`config.mk`:
```
export PLATFORM = asap7
export DESIGN_NAME = life_generation_stepper
export DESIGN_NICKNAME = d
export VERILOG_FILES = /design/src/rtl/life_pkg.sv /design/src/rtl/life_cell_next.sv /design/src/rtl/life_generation_stepper.sv
export SDC_FILE = /design/constraint.sdc
export NUM_CORES = 1
export LEC_CHECK = 0
export ABC_CLOCK_PERIOD_IN_PS = 2060
export BUFFER_PORTS_ARGS = -buffer_cell BUFx2_ASAP7_75t_R
export CAP_MARGIN = 0
export CORE_UTILIZATION = 29
export CORNER = WC
export DETAILED_ROUTE_END_ITERATION = 8
export GPL_ROUTABILITY_DRIVEN = 0
export MAX_ROUTING_LAYER = M5
export PLACE_DENSITY = 0.58
export RECOVER_POWER = 25
export REMOVE_ABC_BUFFERS = 1
export SYNTH_ARGS = -nofsm -noshare
export SYNTH_HDL_FRONTEND = slang
export SYNTH_SLANG_ARGS = --single-unit
export TNS_END_PERCENT = 10
```
`constraint.sdc`:
```
# times in ps, capacitances in fF
create_clock -name clk -period 2060 [get_ports clk]
set_input_delay 206 -clock clk [delete_from_list [all_inputs] [get_ports clk]]
set_output_delay 206 -clock clk [all_outputs]
set_load 2 [all_outputs]
```
`src/rtl/life_pkg.sv`:
```
// Shared types and torus-index helpers for the Game of Life generation stepper.
package life_pkg;

    typedef enum logic [1:0] {
        IDLE,
        COMPUTE,
        COMMIT
    } life_state_t;

    localparam int NBR_CNT_W = 4;

    function automatic int unsigned wrap_dec(input int unsigned idx, input int unsigned size);
        return (idx == 0) ? size - 1 : idx - 1;
    endfunction

    function automatic int unsigned wrap_inc(input int unsigned idx, input int unsigned size);
        return (idx == size - 1) ? 0 : idx + 1;
    endfunction

endpackage

```
`src/rtl/life_cell_next.sv`:
```
// Combinational Life rule for one cell: survive on 2 or 3 neighbours, birth on exactly 3.
module life_cell_next
    import life_pkg::*;
(
    input  logic       cell_i,
    input  logic [7:0] nbr_i,
    output logic       alive_o
);

    logic [NBR_CNT_W-1:0] cnt;

    always_comb begin
        cnt = '0;
        for (int unsigned k = 0; k < 8; k++) begin
            cnt = cnt + NBR_CNT_W'(nbr_i[k]);
        end
        alive_o = (cnt == NBR_CNT_W'(3)) || (cell_i && (cnt == NBR_CNT_W'(2)));
    end

endmodule

```
`src/rtl/life_generation_stepper.sv`:
```
// Snapshots the board, computes the next toroidal Life generation one row per clock,
// then pulses board_we for one cycle to commit it into the board register.
module life_generation_stepper
    import life_pkg::*;
#(
    parameter int WIDTH  = 8,
    parameter int HEIGHT = 8
) (
    input  logic                      clk,
    input  logic                      reset,
    input  logic                      start,
    input  logic [WIDTH*HEIGHT-1:0]   board,
    output logic [WIDTH*HEIGHT-1:0]   next_board,
    output logic                      board_we,
    output logic                      busy,
    output logic                      done,
    output logic [15:0]               generation
);

    localparam int N     = WIDTH * HEIGHT;
    localparam int ROW_W = $clog2(HEIGHT);

    life_state_t      state_q;
    logic [N-1:0]     cur_q;
    logic [N-1:0]     nxt_q;
    logic [ROW_W-1:0] row_q;
    logic [15:0]      gen_q;

    logic [WIDTH-1:0] up_row;
    logic [WIDTH-1:0] mid_row;
    logic [WIDTH-1:0] dn_row;
    logic [WIDTH-1:0] row_next;

    // Three snapshot rows around the active row, wrapped vertically.
    always_comb begin
        int unsigned r;
        r       = 32'(row_q);
        up_row  = cur_q[wrap_dec(r, HEIGHT) * WIDTH +: WIDTH];
        mid_row = cur_q[r * WIDTH +: WIDTH];
        dn_row  = cur_q[wrap_inc(r, HEIGHT) * WIDTH +: WIDTH];
    end

    for (genvar c = 0; c < WIDTH; c++) begin : g_col
        localparam int unsigned CL = wrap_dec(c, WIDTH);
        localparam int unsigned CR = wrap_inc(c, WIDTH);

        life_cell_next u_cell (
            .cell_i  (mid_row[c]),
            .nbr_i   ({up_row[CL], up_row[c], up_row[CR],
                       mid_row[CL], mid_row[CR],
                       dn_row[CL], dn_row[c], dn_row[CR]}),
            .alive_o (row_next[c])
        );
    end

    always_ff @(posedge clk or negedge reset) begin
        if (!reset) begin
            state_q <= IDLE;
            cur_q   <= '0;
            nxt_q   <= '0;
            row_q   <= '0;
            gen_q   <= '0;
        end else begin
            case (state_q)
                IDLE: begin
                    if (start) begin
                        cur_q   <= board;
                        row_q   <= '0;
                        state_q <= COMPUTE;
                    end
                end
                COMPUTE: begin
                    nxt_q[32'(row_q) * WIDTH +: WIDTH] <= row_next;
                    if (row_q == ROW_W'(HEIGHT - 1)) begin
                        row_q   <= '0;
                        state_q <= COMMIT;
                    end else begin
                        row_q <= row_q + 1'b1;
                    end
                end
                COMMIT: begin
                    gen_q   <= gen_q + 16'd1;
                    state_q <= IDLE;
                end
                default: state_q <= IDLE;
            endcase
        end
    end

    always_comb begin
        next_board = nxt_q;
        board_we   = (state_q == COMMIT);
        done       = (state_q == COMMIT);
        busy       = (state_q != IDLE);
        generation = gen_q;
    end

endmodule
```
==> impl_metrics.toml <==
[outcome]
status = "finished, violations left"
violations = "slew limit"

[placed_design]
portBuffers = 149
dp_cells = 1442
dpl.hpwl_um = 2400
dp_slack_ps = 791
placed_cell_area_um2 = 159

[grt]
grt_max_degree = 83
overflow = 0
grt_pass1_vias = 9080
grt_use_total_pct = 8.76
grt_pass1_wl_um = 4940

[critical_path]
slowest_stage = "BUFx2"
worst_ep_arrival_time_ps = 1366
r2r_setup_slack_ps = 777
cp.required_ps = 2143
path_max_fanout = 70
cpMostUsedCell = "FAx1"
critPathKind = "register to register"
cp_slowest_stage_delay_ps = 151
endpoint_kind = "register"
critPathLaunchType = "register"
cp_cell_sequence = "BUFx5 > BUFx2 > INVx3 > OA211x2 > OR3x1 > NAND2x1 > FAx1 > XNOR2x2 > FAx1 > INVx1 > FAx1 > XOR2x2 > AO21x1 > AND2x2 > OA22x2 > OA21x2"

[synth]
synthCells = 1042
async_reset_ff_share_pct = 100
ys_seq_elements = 149
synth_area_um2 = 142
synth_top_flop_cell = "DFFASRHQNx1"
ys_types = 44
ys_warn_count = 1
ys_seq_area_share_pct = 39.7
syn_area_per_cell_um2 = 0.137

[timing]
fin_ws_ps = 777
fin_skew_ps = 12.2
min_period_ps = 1283
fin_crit_sh_pct = 62.3
rsz0062_at_grt = "false"
worstMarginPinSlew_ps = 574
hold_viol_final = 0
slew_headroom_pct = -79.2
maxSlewViolCount = 152
max_freq_mhz = 780
setup_viol = 0
fin_setup_tns_ps = 0

[floorplanning]
io_pins = 150
rows = 81
die_h_um = 24.1
core_area_um2 = 483
die_x_um = 24.1
initial_core_util_pct = 29.5
dieArea_um2 = 583

[drt]
drt_first_pass_iters = 4
wirelength_um = 3220
dr_total_vias = 9755
viasPerCell = 6.62
drc_errors = 0
drt_iter0_drc = 234
wire_per_inst_um = 2.19
ant_nets = 0

[clock_tree]
cts_setup_buffers = 0
clock_latency_ps = 118
cts_buffers = 17
path_clk_slew_ps = 20
post_cts_resized = 0
cts_buffer_depth = 2
cts_tree = "built"
htreeDepth = 4
root_buffer = "BUFx8"
cts_sinks = 149
ctsHoldBuffers = 0

[final_layout]
multiInputGateArea_um2 = 72.5
nets = 1390
final_cell_mix = "INVx1 (156), BUFx2 (156), DFFASRHQNx1 (149), TIEHIx1 (149), AO21x1 (137)"
fill_cells = 2350
ff_latch_area_um2 = 56.5
area_growth_pct = 17.5
layout-drive-gt1-share_pct = 34.8
stdcell_count = 1474
final_area_um2 = 167
antennaDiodeCount = 0

[run]
cap_violations = 0

[hold_path]
min_path_type = "register to register"
==> worst max-delay path, delay by kind of cell (launching register included) <==
family | cells | cell delay [ps]
and+or+nand+nor | 3 | 124
adders and majority gates | 3 | 238
buffers and inverters | 4 | 408
xor gates and xnor gates | 2 | 139
AOI/OAI and AO/OA | 4 | 222
DFF | 1 | 80
==> stage by stage <==
step                      util [%]  hold slack [ps]
final                         34.6              105
after global routing          34.6              109
after CTS                     34.6              104
after detailed placement      33.0              104
after global placement        33.0              104
after floorplan                  -              100
==> cell type report <==
class | instances | area share (%)
Clock inverter | 13 | 1.43
Inverter | 162 | 4.31
Multi-Input combinational cell | 661 | 43.3
Tap cell | 162 | 2.83
Timing Repair Buffer | 159 | 7.01
Sequential cell | 149 | 33.8
Tie cell | 149 | 3.90
Clock buffer | 19 | 3.40
==> cell families (layout without fill, tap and decap cells) <==
group | after synthesis | count (layout) | synth area share, %
AOI/OAI and AO/OA | 302 | 302 | 24.6
xor gates and xnor gates | 34 | 34 | 3.83
other | 1 | 149 | 0.0307
adders and majority gates | 24 | 24 | 3.44
buffers and inverters | 231 | 353 | 9.33
DFF | 149 | 149 | 39.7
and+or+nand+nor | 301 | 301 | 19.0
==> sequential cells by signal, summed over array words and instances, names as in the netlist <==
signal	flops
cur_q	64
next_board	64
generation	16
row_q	3
state_q	2
==> Yosys cell counts, drive strengths merged (2+ instances only) <==
| master | count | area share [%] |
|---|---|---|
| AO211 | 22 | 3.6 |
| AOI21 | 10 | 0.82 |
| XNOR2 | 31 | 3.5 |
| AND3 | 13 | 0.80 |
| AOI211 | 4 | 0.49 |
| AO21 | 142 | 8.8 |
| OR3 | 20 | 1.2 |
| NAND3 | 7 | 0.79 |
| OR4 | 3 | 0.22 |
| AO221 | 14 | 1.4 |
| AND2 | 88 | 5.4 |
| BUF | 69 | 4.3 |
| OA31 | 2 | 0.31 |
| NAND2 | 62 | 3.8 |
| OA211 | 36 | 3.0 |
| OA21 | 41 | 2.9 |
| OR2 | 20 | 1.2 |
| INV | 162 | 5.1 |
| NOR2 | 82 | 5.1 |
| AO22 | 4 | 0.37 |
| DFFASRHQN | 149 | 40 |
| OA22 | 5 | 0.51 |
| AOI22 | 3 | 0.31 |
| XOR2 | 3 | 0.34 |
| FA | 24 | 3.4 |
| OAI21 | 9 | 0.74 |
| AO31 | 3 | 0.49 |
| OAI22 | 2 | 0.20 |
| AOI221 | 2 | 0.29 |
| AND4 | 3 | 0.22 |
| OR5 | 2 | 0.16 |
==> metal layers <==
metal	GRT usage, %	wire length [um]	vias up
M6	-	0	0
M2	16.1	1370	5504
M7	-	0	-
M1	-	-	3706
M4	1.96	231	96
M3	12.2	1460	449
M5	2.90	166	0
==> final timing paths <==
| check | from | to | cells after the start |
|---|---|---|---|
| worst max-delay path | row_q[1] | next_board[38] | 16 |
| worst min-delay path | next_board[32] | next_board[32] | 2 |
| worst max register to register | row_q[1] | next_board[38] | 16 |
| worst min register to register | next_board[32] | next_board[32] | 2 |
| max in group asynchronous | reset | next_board[19] | 2 |
| min in group asynchronous | reset | generation[12] | 1 |
Power is not shown: default switching activity piles up to over one toggle a cycle in this logic, so the estimate is an artifact.
